File: src/rtl/pin_entry_if.sv
// pin_entry_if -- key input / status output bundle for the PIN entry lock.
//
// Signals
//   key_evt    one-cycle pulse: a new debounced key press
//   key_sw     active-low switch vector; bits 0..7 digits 0..7, bit 8 ENTER
//   door_open  high while the door is unlocked
//   locked     high during lockout
//   err_pulse  one-cycle pulse on each failed check
//   digit_cnt  digits currently buffered
//   fail_cnt   consecutive failed checks
//
// Modports
//   master  drives keys, observes status (keypad side / testbench)
//   slave   consumes keys, drives status (pin_entry)
interface pin_entry_if;
  logic       key_evt;
  logic [8:0] key_sw;
  logic       door_open;
  logic       locked;
  logic       err_pulse;
  logic [2:0] digit_cnt;
  logic [1:0] fail_cnt;

  modport master (
    output key_evt, key_sw,
    input  door_open, locked, err_pulse, digit_cnt, fail_cnt
  );

  modport slave (
    input  key_evt, key_sw,
    output door_open, locked, err_pulse, digit_cnt, fail_cnt
  );
endinterface

File: src/rtl/pin_entry.sv
// pin_entry -- keypad PIN lock with entry timeout, open window and lockout.
//
// Digits are shifted into a 3-bit-per-digit buffer; ENTER triggers a
// one-cycle check against PIN_CODE. A match opens the door for OPEN_CYCLES,
// MAX_FAIL consecutive mismatches lock the keypad for LOCK_CYCLES. One 24-bit
// timer serves the entry timeout (counting up) and the open/lockout windows
// (counting down). All outputs come straight from registers.
//
// Ports
//   clk   system clock, rising edge
//   rst   asynchronous active-low reset
//   bus   pin_entry_if.slave: key_evt/key_sw in; door_open, locked,
//         err_pulse, digit_cnt, fail_cnt out
module pin_entry #(
  parameter int unsigned PIN_LEN       = 4,
  parameter logic [11:0] PIN_CODE      = 12'o3141,
  parameter int unsigned MAX_FAIL      = 3,
  parameter logic [23:0] OPEN_CYCLES   = 24'd12_000_000,
  parameter logic [23:0] LOCK_CYCLES   = 24'd24_000_000,
  parameter logic [23:0] ENTRY_TIMEOUT = 24'd12_000_000
) (
  input logic       clk,
  input logic       rst,
  pin_entry_if.slave bus
);

  localparam logic [2:0] S_IDLE    = 3'd0;
  localparam logic [2:0] S_ENTRY   = 3'd1;
  localparam logic [2:0] S_CHECK   = 3'd2;
  localparam logic [2:0] S_OPEN    = 3'd3;
  localparam logic [2:0] S_LOCKOUT = 3'd4;

  // Only the low 3*PIN_LEN bits of buffer and code take part in the compare.
  localparam logic [11:0] CODE_MASK = 12'((13'd1 << (3 * PIN_LEN)) - 13'd1);
  localparam logic [2:0]  FULL_CNT  = 3'(PIN_LEN);
  localparam logic [1:0]  FAIL_LIM  = 2'(MAX_FAIL);

  logic [2:0]  state_q,     state_d;
  logic [11:0] buffer_q,    buffer_d;
  logic [23:0] timer_q,     timer_d;
  logic [2:0]  digit_cnt_q, digit_cnt_d;
  logic [1:0]  fail_cnt_q,  fail_cnt_d;
  logic        door_open_q, door_open_d;
  logic        locked_q,    locked_d;
  logic        err_pulse_q, err_pulse_d;

  logic [8:0] key_low;
  logic       key_valid;
  logic       key_enter;
  logic [2:0] key_digit;
  logic       code_match;

  // A key counts only when exactly one switch is pulled low.
  always_comb begin
    key_low   = ~bus.key_sw;
    key_valid = bus.key_evt && (key_low != 9'd0) &&
                ((key_low & (key_low - 9'd1)) == 9'd0);
    key_enter = key_low[8];
    key_digit = 3'd0;
    for (int i = 0; i < 8; i++) begin
      if (key_low[i]) key_digit = 3'(i);
    end
  end

  assign code_match = (digit_cnt_q == FULL_CNT) &&
                      ((buffer_q & CODE_MASK) == (PIN_CODE & CODE_MASK));

  always_comb begin
    // NOTE: every next-state value gets a default here so no path through
    // the case statement leaves a variable unassigned and infers a latch.
    state_d     = state_q;
    buffer_d    = buffer_q;
    timer_d     = timer_q;
    digit_cnt_d = digit_cnt_q;
    fail_cnt_d  = fail_cnt_q;
    door_open_d = door_open_q;
    locked_d    = locked_q;
    err_pulse_d = 1'b0;

    case (state_q)
      S_IDLE: begin
        if (key_valid && !key_enter) begin
          buffer_d    = {9'd0, key_digit};
          digit_cnt_d = 3'd1;
          timer_d     = 24'd0;
          state_d     = S_ENTRY;
        end
      end

      S_ENTRY: begin
        if (key_valid) begin
          timer_d = 24'd0;
          if (key_enter) begin
            state_d = S_CHECK;
          end else if (digit_cnt_q < FULL_CNT) begin
            buffer_d    = {buffer_q[8:0], key_digit};
            digit_cnt_d = digit_cnt_q + 3'd1;
          end
        end else if (timer_q == ENTRY_TIMEOUT - 24'd1) begin
          // Abandoned entry: discard silently, failures are not counted.
          state_d     = S_IDLE;
          buffer_d    = 12'd0;
          digit_cnt_d = 3'd0;
          timer_d     = 24'd0;
        end else begin
          timer_d = timer_q + 24'd1;
        end
      end

      S_CHECK: begin
        buffer_d    = 12'd0;
        digit_cnt_d = 3'd0;
        if (code_match) begin
          fail_cnt_d  = 2'd0;
          door_open_d = 1'b1;
          timer_d     = OPEN_CYCLES - 24'd1;
          state_d     = S_OPEN;
        end else begin
          err_pulse_d = 1'b1;
          if (fail_cnt_q + 2'd1 == FAIL_LIM) begin
            locked_d = 1'b1;
            timer_d  = LOCK_CYCLES - 24'd1;
            state_d  = S_LOCKOUT;
          end else begin
            fail_cnt_d = fail_cnt_q + 2'd1;
            state_d    = S_IDLE;
          end
        end
      end

      // Window states ignore keys entirely, including on the expiry cycle.
      S_OPEN: begin
        if (timer_q == 24'd0) begin
          door_open_d = 1'b0;
          state_d     = S_IDLE;
        end else begin
          timer_d = timer_q - 24'd1;
        end
      end

      S_LOCKOUT: begin
        if (timer_q == 24'd0) begin
          locked_d   = 1'b0;
          fail_cnt_d = 2'd0;
          state_d    = S_IDLE;
        end else begin
          timer_d = timer_q - 24'd1;
        end
      end

      default: begin
        state_d     = S_IDLE;
        buffer_d    = 12'd0;
        digit_cnt_d = 3'd0;
        timer_d     = 24'd0;
        door_open_d = 1'b0;
        locked_d    = 1'b0;
      end
    endcase
  end

  // NOTE: state registers use non-blocking assignments so every flop samples
  // the pre-edge values of its neighbours, matching the hardware.
  always_ff @(posedge clk or negedge rst) begin
    if (!rst) begin
      state_q     <= S_IDLE;
      buffer_q    <= 12'd0;
      timer_q     <= 24'd0;
      digit_cnt_q <= 3'd0;
      fail_cnt_q  <= 2'd0;
      door_open_q <= 1'b0;
      locked_q    <= 1'b0;
      err_pulse_q <= 1'b0;
    end else begin
      state_q     <= state_d;
      buffer_q    <= buffer_d;
      timer_q     <= timer_d;
      digit_cnt_q <= digit_cnt_d;
      fail_cnt_q  <= fail_cnt_d;
      door_open_q <= door_open_d;
      locked_q    <= locked_d;
      err_pulse_q <= err_pulse_d;
    end
  end

  assign bus.door_open = door_open_q;
  assign bus.locked    = locked_q;
  assign bus.err_pulse = err_pulse_q;
  assign bus.digit_cnt = digit_cnt_q;
  assign bus.fail_cnt  = fail_cnt_q;

endmodule
File: src/flat_wrapper.sv
// flat-port wrapper written by rule: the top's interface ports become plain ports
module pin_entry_flat 
#(
  parameter int unsigned PIN_LEN       = 4,
  parameter logic [11:0] PIN_CODE      = 12'o3141,
  parameter int unsigned MAX_FAIL      = 3,
  parameter logic [23:0] OPEN_CYCLES   = 24'd12_000_000,
  parameter logic [23:0] LOCK_CYCLES   = 24'd24_000_000,
  parameter logic [23:0] ENTRY_TIMEOUT = 24'd12_000_000
)
  (clk, rst, bus_key_evt, bus_key_sw, bus_door_open, bus_locked, bus_err_pulse, bus_digit_cnt, bus_fail_cnt);
  pin_entry_if bus_i ();
  input logic clk;
  input logic rst;
  input wire logic [$bits(bus_i.key_evt)-1:0] bus_key_evt;
  input wire logic [$bits(bus_i.key_sw)-1:0] bus_key_sw;
  output wire logic [$bits(bus_i.door_open)-1:0] bus_door_open;
  output wire logic [$bits(bus_i.locked)-1:0] bus_locked;
  output wire logic [$bits(bus_i.err_pulse)-1:0] bus_err_pulse;
  output wire logic [$bits(bus_i.digit_cnt)-1:0] bus_digit_cnt;
  output wire logic [$bits(bus_i.fail_cnt)-1:0] bus_fail_cnt;
  assign bus_i.key_evt = bus_key_evt;
  assign bus_i.key_sw = bus_key_sw;
  assign bus_door_open = bus_i.door_open;
  assign bus_locked = bus_i.locked;
  assign bus_err_pulse = bus_i.err_pulse;
  assign bus_digit_cnt = bus_i.digit_cnt;
  assign bus_fail_cnt = bus_i.fail_cnt;
  pin_entry #(.PIN_LEN(PIN_LEN), .PIN_CODE(PIN_CODE), .MAX_FAIL(MAX_FAIL), .OPEN_CYCLES(OPEN_CYCLES), .LOCK_CYCLES(LOCK_CYCLES), .ENTRY_TIMEOUT(ENTRY_TIMEOUT)) u_core (.clk(clk), .rst(rst), .bus(bus_i));
endmodule
File: config.mk
export PLATFORM = asap7
export DESIGN_NAME = pin_entry_flat
export DESIGN_NICKNAME = d
export VERILOG_FILES = /design/src/rtl/pin_entry_if.sv /design/src/rtl/pin_entry.sv /design/src/flat_wrapper.sv
export SDC_FILE = /design/constraint.sdc
export NUM_CORES = 1
export LEC_CHECK = 0
export BUFFER_PORTS_ARGS = -buffer_cell BUFx2_ASAP7_75t_R
export CAP_MARGIN = 30
export CELL_PAD_IN_SITES_DETAIL_PLACEMENT = 0
export CELL_PAD_IN_SITES_GLOBAL_PLACEMENT = 2
export CORE_ASPECT_RATIO = 1.4
export CORE_UTILIZATION = 45
export CORNER = TC
export DETAILED_ROUTE_END_ITERATION = 16
export GPL_ROUTABILITY_DRIVEN = 0
export PLACE_DENSITY = 0.87
export SYNTH_ARGS = -nofsm -noshare
export SYNTH_HDL_FRONTEND = slang
export SYNTH_SLANG_ARGS = --single-unit
File: constraint.sdc
# times in ps, capacitances in fF
create_clock -name clk -period 680 [get_ports clk]
set_input_delay 102 -clock clk [delete_from_list [all_inputs] [get_ports clk]]
set_output_delay 102 -clock clk [all_outputs]
set_load 3 [all_outputs]
# Word level (Yosys, flattened, before mapping)
# Cells that the tools add are included.
# op_classes
add_sub_neg	5
magnitude_cmp	1
eq_ne	22
mux	44
bitwise_logic	5
reduce_logical	19
# op_table
operator	n
$mux 24	6
$pmux 24 s4	1
$mux 12	5
$mux 3	16
$pmux 12 s3	1
$add 24x1->24 const B	1
$eq 24x24->1 const B	1
$logic_not 24->1	1
$sub 24x1->24 const B	1
$eq 12x11->1 const B	1
$ne 2x1->1 const B	6
$pmux 3 s4	1
$and 9x9->9	1
$logic_not 9->1	1
$not 9->9	1
$pmux 3 s3	1
$reduce_and 3->1	3
$reduce_bool 9->1	1
$sub 9x1->9 const B	1
$reduce_and 4->1	2
$mux 1	7
$eq 3x2->1 const B	2
$eq 3x3->1 const B	2
$mux 2	3
other kinds (19)	30
# word_totals
regBits	47
inputBits	12
out_inout_bits	8
word_cells	104

# Depth between registers and ports, before layout
# Gate-level depths: netlist of run 1.
# depth
depth_word	12
ltp_mapped	11
mapped_depth_nobuf	8

# Least setup slack after synthesis of run 1
# Ideal clock, no wire load.
# synth_timing
kind	input -> register
startpoint	input port bus_key_sw[4]
endpoint	register u_core.buffer_q[10]
arrival_time_ps	380.0
required_ps	654.2
slack_ps	274.1
path_stages	9
path_cell_list	BUFx2 AND4x1 AOI211x1 OR3x1 AO211x2 AO22x1 BUFx2 OA211x2 AOI21x1
# synth_via
elab_chain_len	8
# synth_rtl
element	line	text
start, declared	flat_wrapper.sv:16	input wire logic [$bits(bus_i.key_sw)-1:0] bus_key_sw;
$not 9->9 *	pin_entry.sv:55	key_low = ~bus.key_sw;
$sub 9x1->9	pin_entry.sv:57	((key_low & (key_low - 9'd1)) == 9'd0);
$and 9x9->9	pin_entry.sv:57	
$logic_not 9->1	pin_entry.sv:57	
$logic_and 1x1->1 *	pin_entry.sv:56	key_valid = bus.key_evt && (key_low != 9'd0) &&
$logic_and 1x1->1	pin_entry.sv:82	if (key_valid && !key_enter) begin
$ne 2x1->1 (no source line)	n/a	
$reduce_and 5->1 (no source line)	n/a	
end signal, assigned	pin_entry.sv:176	buffer_q <= buffer_d;
end, declared	pin_entry.sv:39	logic [11:0] buffer_q, buffer_d;
# Every way passes the cells marked *; elsewhere a longest branch is shown, timed or not.
# A chain may end at the register's enable or synchronous reset.

# Worst setup path after layout of run 1
# layout_timing
startpoint	register u_core.timer_q[0]
endpoint	register u_core.timer_q[0]
# layout_via
elab_chain_len	4
# layout_rtl
element	line	text
start, declared	pin_entry.sv:40	logic [23:0] timer_q, timer_d;
start signal, assigned	pin_entry.sv:177	timer_q <= timer_d;
$add 24x1->24 or $eq 24x24->1 (tied branches)	pin_entry.sv:106, pin_entry.sv:99	
$mux 24	pin_entry.sv:99	end else if (timer_q == ENTRY_TIMEOUT - 24'd1) begin
$mux 24	pin_entry.sv:91	if (key_valid) begin
$pmux 24 s4	pin_entry.sv:80	case (state_q)
# Parallel ways exist; a longest one is shown, timed or not. The select of a mux whose other input is x is not followed.

==> results.yml, run 1 <==
power_and_ir_drop:
  p_sw_mw: 0.0358
  combPwrFrac: 0.074
  powerDensity_mw_per_mm2: 1960
  p_leak_nw: 54.1
  switching_share: 0.304
  seqPwrFrac: 0.506
  p_int_mw: 0.0821
  ir_worst_vdd_mv: 1.03
  power_frac_clock: 0.420
grt:
  overflow: 0
  track_usage: 0.0904
  grt_pass1_vias: 3959
  grt_pass1_wl_um: 1980
  grt_max_degree: 48
hold_path:
  whs_endpoint: "u_core.buffer_q[11]"
  hold_depth: 1
  min_from: "u_core.buffer_q[11]"
  hold_class: "reg -> reg"
drt:
  ant_nets: 0
  drt_iter0_drc: 104
  first_pass_iters: 4
  drcViolationCount: 0
  vias: 4269
  routed_wl_um: 1240
  avgViaCountPerCell: 7.57
  routedWlPerCell_um: 2.20
floorplanning:
  core_area_sq_um: 121
  die_y_um: 15.1
  start_util: 0.458
  io_pins: 20
  num_rows: 48
  dieArea_sq_um: 172
  die_width_um: 11.4
critical_path:
  cpPeakStageDelay_ps: 94
  crit_type: "reg -> reg"
  path_common_cell: "AND5x1"
  cp-start-kind: "flip-flop"
  rr_worst_depth: 7
  setup.worst_path.start: "u_core.timer_q[0]"
  r2r_start: "u_core.timer_q[0]"
  cp_top_family: "simple AND/OR/NAND/NOR gates"
  worst_ep_arrival_time_ps: 513
  cp_num_cells: 7
  cp_max_fo: 19
  path_buf_inv: 0
  r2r_end: "u_core.timer_q[0]"
  crit_chain: "AND5x1, AND5x1, NAND2x1, OA22x2, AND2x2, OA211x2, AOI21x1"
  r2r_setup_slack_ps: 210
  crit_path_top_delay_cell: "DFFASRHQNx1"
  end_kind: "flip-flop"
  required_ps: 722
flow_run:
  cap_violations: 0
logic_synthesis:
  avgSynthCellArea_sq_um: 0.130
  netlist_area_sq_um: 55.5
  synthDistinctLibCells: 35
  yosys_warnings: 1
  ys_ff_latch: 47
  async_reset_ff_frac: 1.00
  yosys_most_used_dff: "DFFASRHQNx1"
  netlist_instances: 427
  yosysSeqAreaShare: 0.321
finish:
  seq_area_sq_um: 17.8
  syn2layout_area_growth_pct: 8.25
  final_util: 0.496
  antenna_cells: 0
  fin_cells: 564
  layout.nets: 479
  multi_input_area_sq_um: 33.2
  drive_gt1_frac: 0.244
  num-fill-cells: 648
cts:
  clock_sinks: 47
  cts_buffer_depth: 2
  htree_levels: 2
  clk_pin_slew_ps: 28
  cts_tree: "built"
  cts_root_buf: "BUFx4"
  cts_hold_buf: 0
  clock_latency_ps: 60
  cts_made_buffers: 5
  ctsResizeCount: 0
  cts_setup_buffers: 0
timing:
  setup_tns_ps: 0
  rsz0062_at_grt: "no"
  skew_ps: 4.79
  clock.fmax_mhz: 2130
  period_share: 0.692
  setup_viol: 0
  setup_ws_ps: 210
  min_period_ps: 470
  hold_ws_ps: 58.4
  final_max_slew_viol_count: 0
  tightest_slew_ps: 212
  final-hold-violation-count: 0
  slew_headroom: 0.338
placement:
  place_ws_ps: 160
  dp.cells: 556
  dp_hpwl_um: 872
  port_buffers: 19
outcome:
  outcome: "completed"
-- area by class of cell --
type | count | area share
Sequential cell | 47 | 0.297
Inverter | 42 | 0.0306
Tap cell | 96 | 0.0466
Multi-Input combinational cell | 304 | 0.553
Tie cell | 47 | 0.0342
Clock buffer | 6 | 0.0114
Timing Repair Buffer | 20 | 0.0245
Clock inverter | 2 | 0.00316
-- per-layer routing --
layer | routed length (um) | vias up | global-route usage
M1 | - | 1606 | -
M2 | 421 | 2436 | 0.186
M3 | 723 | 207 | 0.213
M4 | 80 | 20 | 0.0156
M5 | 18 | 0 | 0.0172
M6 | 0 | 0 | 0
M7 | 0 | - | 0
-- worst max path at each step --
stage,end,slack (ps)
floorplan,u_core.buffer_q[10],274
global placement,u_core.bus.digit_cnt[0],165
detailed placement,u_core.bus.digit_cnt[0],160
CTS,u_core.timer_q[22],215
global route,u_core.timer_q[22],195
finish,u_core.timer_q[0],210
-- registers in the layout, summed over array words and instances (netlist names) --
register and count:
u_core.bus.digit_cnt 3, u_core.buffer_q 12, u_core.timer_q 24, u_core.bus.door_open 1
u_core.bus.err_pulse 1, u_core.bus.locked 1, u_core.bus.fail_cnt 2, u_core.state_q 3
-- stage by stage --
step	instance area (sq um)	power, mW
2_1_floorplan	57.5	0.0669
3_3_place_gp	59.2	0.0704
3_5_place_dp	59.2	0.0705
4_1_cts	60.1	0.119
5_1_grt	60.1	0.122
6_report	60.1	0.118
-- power groups by stage --
stage          logic, mW  registers [mW]  clock network (mW)
2_1_floorplan    0.00519          0.0618                   0
3_5_place_dp     0.00872          0.0618                   0
6_report         0.00875          0.0597              0.0495
4_1_cts          0.00873          0.0597              0.0506
5_1_grt          0.00943          0.0597              0.0529
3_3_place_gp     0.00864          0.0618                   0
-- cells in the mapped netlist, types with 3 or more instances --
cell type,number,area [sq um]
AND2x2,19,1.66
AND3x1,21,1.84
AND4x1,19,1.94
AND5x1,8,0.933
AO21x1,29,2.54
AO221x1,11,1.60
AO32x1,15,1.75
AOI21x1,26,3.03
AOI22x1,6,0.875
BUFx2,29,2.11
DFFASRHQNx1,47,17.8
INVx1,42,1.84
NAND2x1,18,1.57
NOR2x1,10,0.875
OA211x2,16,1.87
OA21x2,15,1.53
OA22x2,3,0.437
OAI21x1,12,1.40
OAI22x1,5,0.729
OR2x2,10,0.875
OR3x1,21,1.84
OR4x1,8,0.816
OR5x1,5,0.583
XNOR2x2,15,2.41
XOR2x2,4,0.642
-- logic make-up after synthesis --
family          Yosys count  share of synthesized area
flops                    47                      0.321
buf+inv                  75                     0.0796
simple gates            140                      0.236
compound gates          144                      0.305
fa+ha+maj                 1                    0.00237
other cells               1                   0.000788
xor+xnor                 19                     0.0549
-- placed cells by master, fill, tap and decap left out, drive strengths merged, types with 10 or more instances in the layout --
master,synthesis,routed
OR2,10,10
AND3,21,21
NOR2,10,10
OAI21,12,12
OR3,21,21
OA211,16,16
AO221,11,11
BUF,33,26
AO32,15,15
AOI21,26,26
INV,42,44
DFFASRHQN,47,47
AND2,19,19
AO21,29,29
OA21,15,15
AND4,19,19
NAND2,18,18
XNOR2,15,15
TIEHI,1,47
No activity file was read; power rests on OpenSTA's default activity.
==> run 2, diff against run 1 <==
--- a/config.mk
+++ b/config.mk
@@ -5,16 +5,17 @@
 export SDC_FILE = /design/constraint.sdc
 export NUM_CORES = 1
 export LEC_CHECK = 0
+export ABC_AREA = 1
 export BUFFER_PORTS_ARGS = -buffer_cell BUFx2_ASAP7_75t_R
 export CAP_MARGIN = 30
 export CELL_PAD_IN_SITES_DETAIL_PLACEMENT = 0
 export CELL_PAD_IN_SITES_GLOBAL_PLACEMENT = 2
 export CORE_ASPECT_RATIO = 1.4
-export CORE_UTILIZATION = 45
+export CORE_UTILIZATION = 42
 export CORNER = TC
 export DETAILED_ROUTE_END_ITERATION = 16
 export GPL_ROUTABILITY_DRIVEN = 0
-export PLACE_DENSITY = 0.87
+export PLACE_DENSITY = 0.82
 export SYNTH_ARGS = -nofsm -noshare
 export SYNTH_HDL_FRONTEND = slang
 export SYNTH_SLANG_ARGS = --single-unit
==> constraint.sdc (replaced) <==
# times in ps, capacitances in fF
create_clock -name clk -period 460 [get_ports clk]
set_input_delay 69 -clock clk [delete_from_list [all_inputs] [get_ports clk]]
set_output_delay 69 -clock clk [all_outputs]
set_load 3 [all_outputs]
==> run 2 against run 1 <==
Critical path depth rose by 4. Die area rose by 29%. Clock-buffer cell count rose by 1. First-iteration DRC count fell by 14%. Clock skew rose by 0.37 ps. Sequential share of layout area fell by 6.4 points. Combinational power rose to 51 times the previous value. Core utilization fell by 2.9 points. Worst hold slack got worse by 8.6 ps.
==> results.yml, run 2 <==
flow_run:
  cap_violations: 0
logic_synthesis:
  synthDistinctLibCells: 33
  post-synth-top-count-cell: "NOR2x1"
  yosysSeqAreaShare: 0.254
  synth_area_leader_cell: "DFFASRHQNx1"
  netlist_instances: 570
  yosys_most_used_dff: "DFFASRHQNx1"
  yosys_warnings: 1
  synth_top_area_share: 0.254
  async_reset_ff_frac: 1.00
  avgSynthCellArea_sq_um: 0.123
  netlist_area_sq_um: 70.0
  ys_top_cells_by_count: "75 x NOR2x1, 71 x INVx1, 70 x NAND2x1"
  synth.area.top_cells: "DFFASRHQNx1 25%, NOR2x1 9.4%, NAND2x1 8.7%"
  ys_ff_latch: 47
floorplanning:
  num_rows: 56
  io_pins: 20
  core_area_sq_um: 164
  start_util: 0.427
  die_width_um: 12.9
  die_y_um: 17.3
  dieArea_sq_um: 223
drt:
  routed_wl_um: 1390
  vias: 4709
  first_pass_iters: 2
  avgViaCountPerCell: 6.35
  routedWlPerCell_um: 1.87
  ant_nets: 0
  drt_iter0_drc: 89
  wl_m3_um: 798
  wl_m4_um: 63
  wl_m2_um: 510
  drcViolationCount: 0
timing:
  slew_headroom: 0.280
  final-hold-violation-count: 0
  setup_viol: 0
  final_max_slew_viol_count: 0
  tightest_slew_ps: 230
  skew_ps: 5.15
  clock.fmax_mhz: 2460
  rsz0062_at_grt: "no"
  period_share: 0.885
  setup_tns_ps: 0
  min_period_ps: 407
cts:
  cts_buffer_depth: 2
  cts_root_buf: "BUFx4"
  htree_levels: 2
  clock_latency_ps: 60
  clock_sinks: 47
  ctsResizeCount: 0
  cts_hold_buf: 0
  cts_tree: "built"
  clk_pin_slew_ps: 31
  cts_setup_buffers: 0
  cts_made_buffers: 5
grt:
  overflow: 0
  grt_pass1_wl_um: 2240
  grt_pass1_vias: 4537
  grt_max_degree: 48
  track_usage: 0.0778
finish:
  largest_register_ffs: 24
  top_regs: "u_core.timer_q (24), u_core.buffer_q (12)"
  registers.top_by_ff_count: "u_core.timer_q"
  final_common_cell: "NOR2x1"
  multi_input_area_sq_um: 46.2
  num-fill-cells: 892
  final_cell_mix: "75 x NOR2x1, 71 x INVx1, 70 x NAND2x1"
  syn2layout_area_growth_pct: 9.49
  antenna_cells: 0
  layout.nets: 641
  drive_gt1_frac: 0.227
  seq_area_sq_um: 17.8
  fin_cells: 742
  final_area_sq_um: 76.7
placement:
  dp_hpwl_um: 1080
  placed_area_sq_um: 75.6
  dp.cells: 734
  port_buffers: 19
power_and_ir_drop:
  p_leak_nw: 58.5
  power_mw: 0.688
  ir_worst_vdd_mv: 3.88
  powerDensity_mw_per_mm2: 8980
hold_path:
  hold_class: "in -> async"
critical_path:
  worst_ep_arrival_time_ps: 463
  end_kind: "flip-flop"
  r2r_start: "u_core.timer_q[1]"
  required_ps: 516
  crit_type: "reg -> reg"
  cp_max_fo: 12
  setup.worst_path.start: "u_core.timer_q[1]"
  cp-start-kind: "flip-flop"
outcome:
  outcome: "completed"
## run 2: cell types whose count changed after synthesis, moves of 11 or more
cell     change
AOI21x1     +13
NOR2x1      +65
OR3x1       -17
OA211x2     -14
AO221x1     -11
XNOR2x2     -14
OAI21x1     +35
XOR2x2      +22
NOR2x2      +15
AO32x1      -15
INVx1       +29
NAND2x1     +52
BUFx2       -11
NOR3x1      +17
## run 2: logic make-up after synthesis
logic type,synth area share
flip-flops,0.254
AND/OR/NAND/NOR,0.381
buffers and inverters,0.0856
other,0.000625
XOR/XNOR,0.0643
AO/OA/AOI/OAI,0.214
## run 2: layout make-up
class,instances,share of cell area
Tap cell,112,0.0426
Multi-Input combinational cell,418,0.602
Clock inverter,1,0.00152
Clock buffer,7,0.0120
Sequential cell,47,0.232
Tie cell,47,0.0268
Inverter,74,0.0428
Timing Repair Buffer,36,0.0397
## run 2: where the power goes
group          total (mW)  switching, mW  internal (mW)
sequential          0.158         0.0318          0.126
clock              0.0839         0.0444         0.0396
combinational       0.446          0.281          0.165
## run 2: through the flow
step            util  hold WS (ps)  setup WS, ps
2_1_floorplan      -          47.8           102
3_3_place_gp   0.461          56.6          53.1
3_5_place_dp   0.461          57.9          44.6
4_1_cts        0.467          54.6          49.8
5_1_grt        0.467          55.7          31.6
6_report       0.467          49.8          53.0
## run 2: path summary, 6_finish.rpt
path	to	slack, ps	cells after the start
worst max-delay path	u_core.timer_q[7]	53	11
worst min-delay path	u_core.timer_q[7]	50	1
worst max register to register	u_core.timer_q[7]	53	11
worst min register to register	u_core.bus.locked	57	1
max in group asynchronous	u_core.state_q[1]	365	1
min in group clk	u_core.bus.digit_cnt[2]	56	4
## run 2: layer usage
layer,global-route usage,share of wire,vias up
M4,0.0126,0.045,9
M5,0.0117,0.0094,0
M7,0,0,-
M2,0.163,0.37,2681
M1,-,-,1895
M6,0,0,0
M3,0.184,0.58,124
## run 2: worst max-delay path, stage by stage (launching register included)
cell and delay [ps]:
DFFASRHQNx1 82, NAND2x2 31, NOR2x2 23, NAND2x1 20, NOR2x1 36, NAND3x2 29
NOR3x2 27, AOI21x1 38, NAND2x2 38, BUFx6f 36, NAND2x1 18, OAI21x1 14
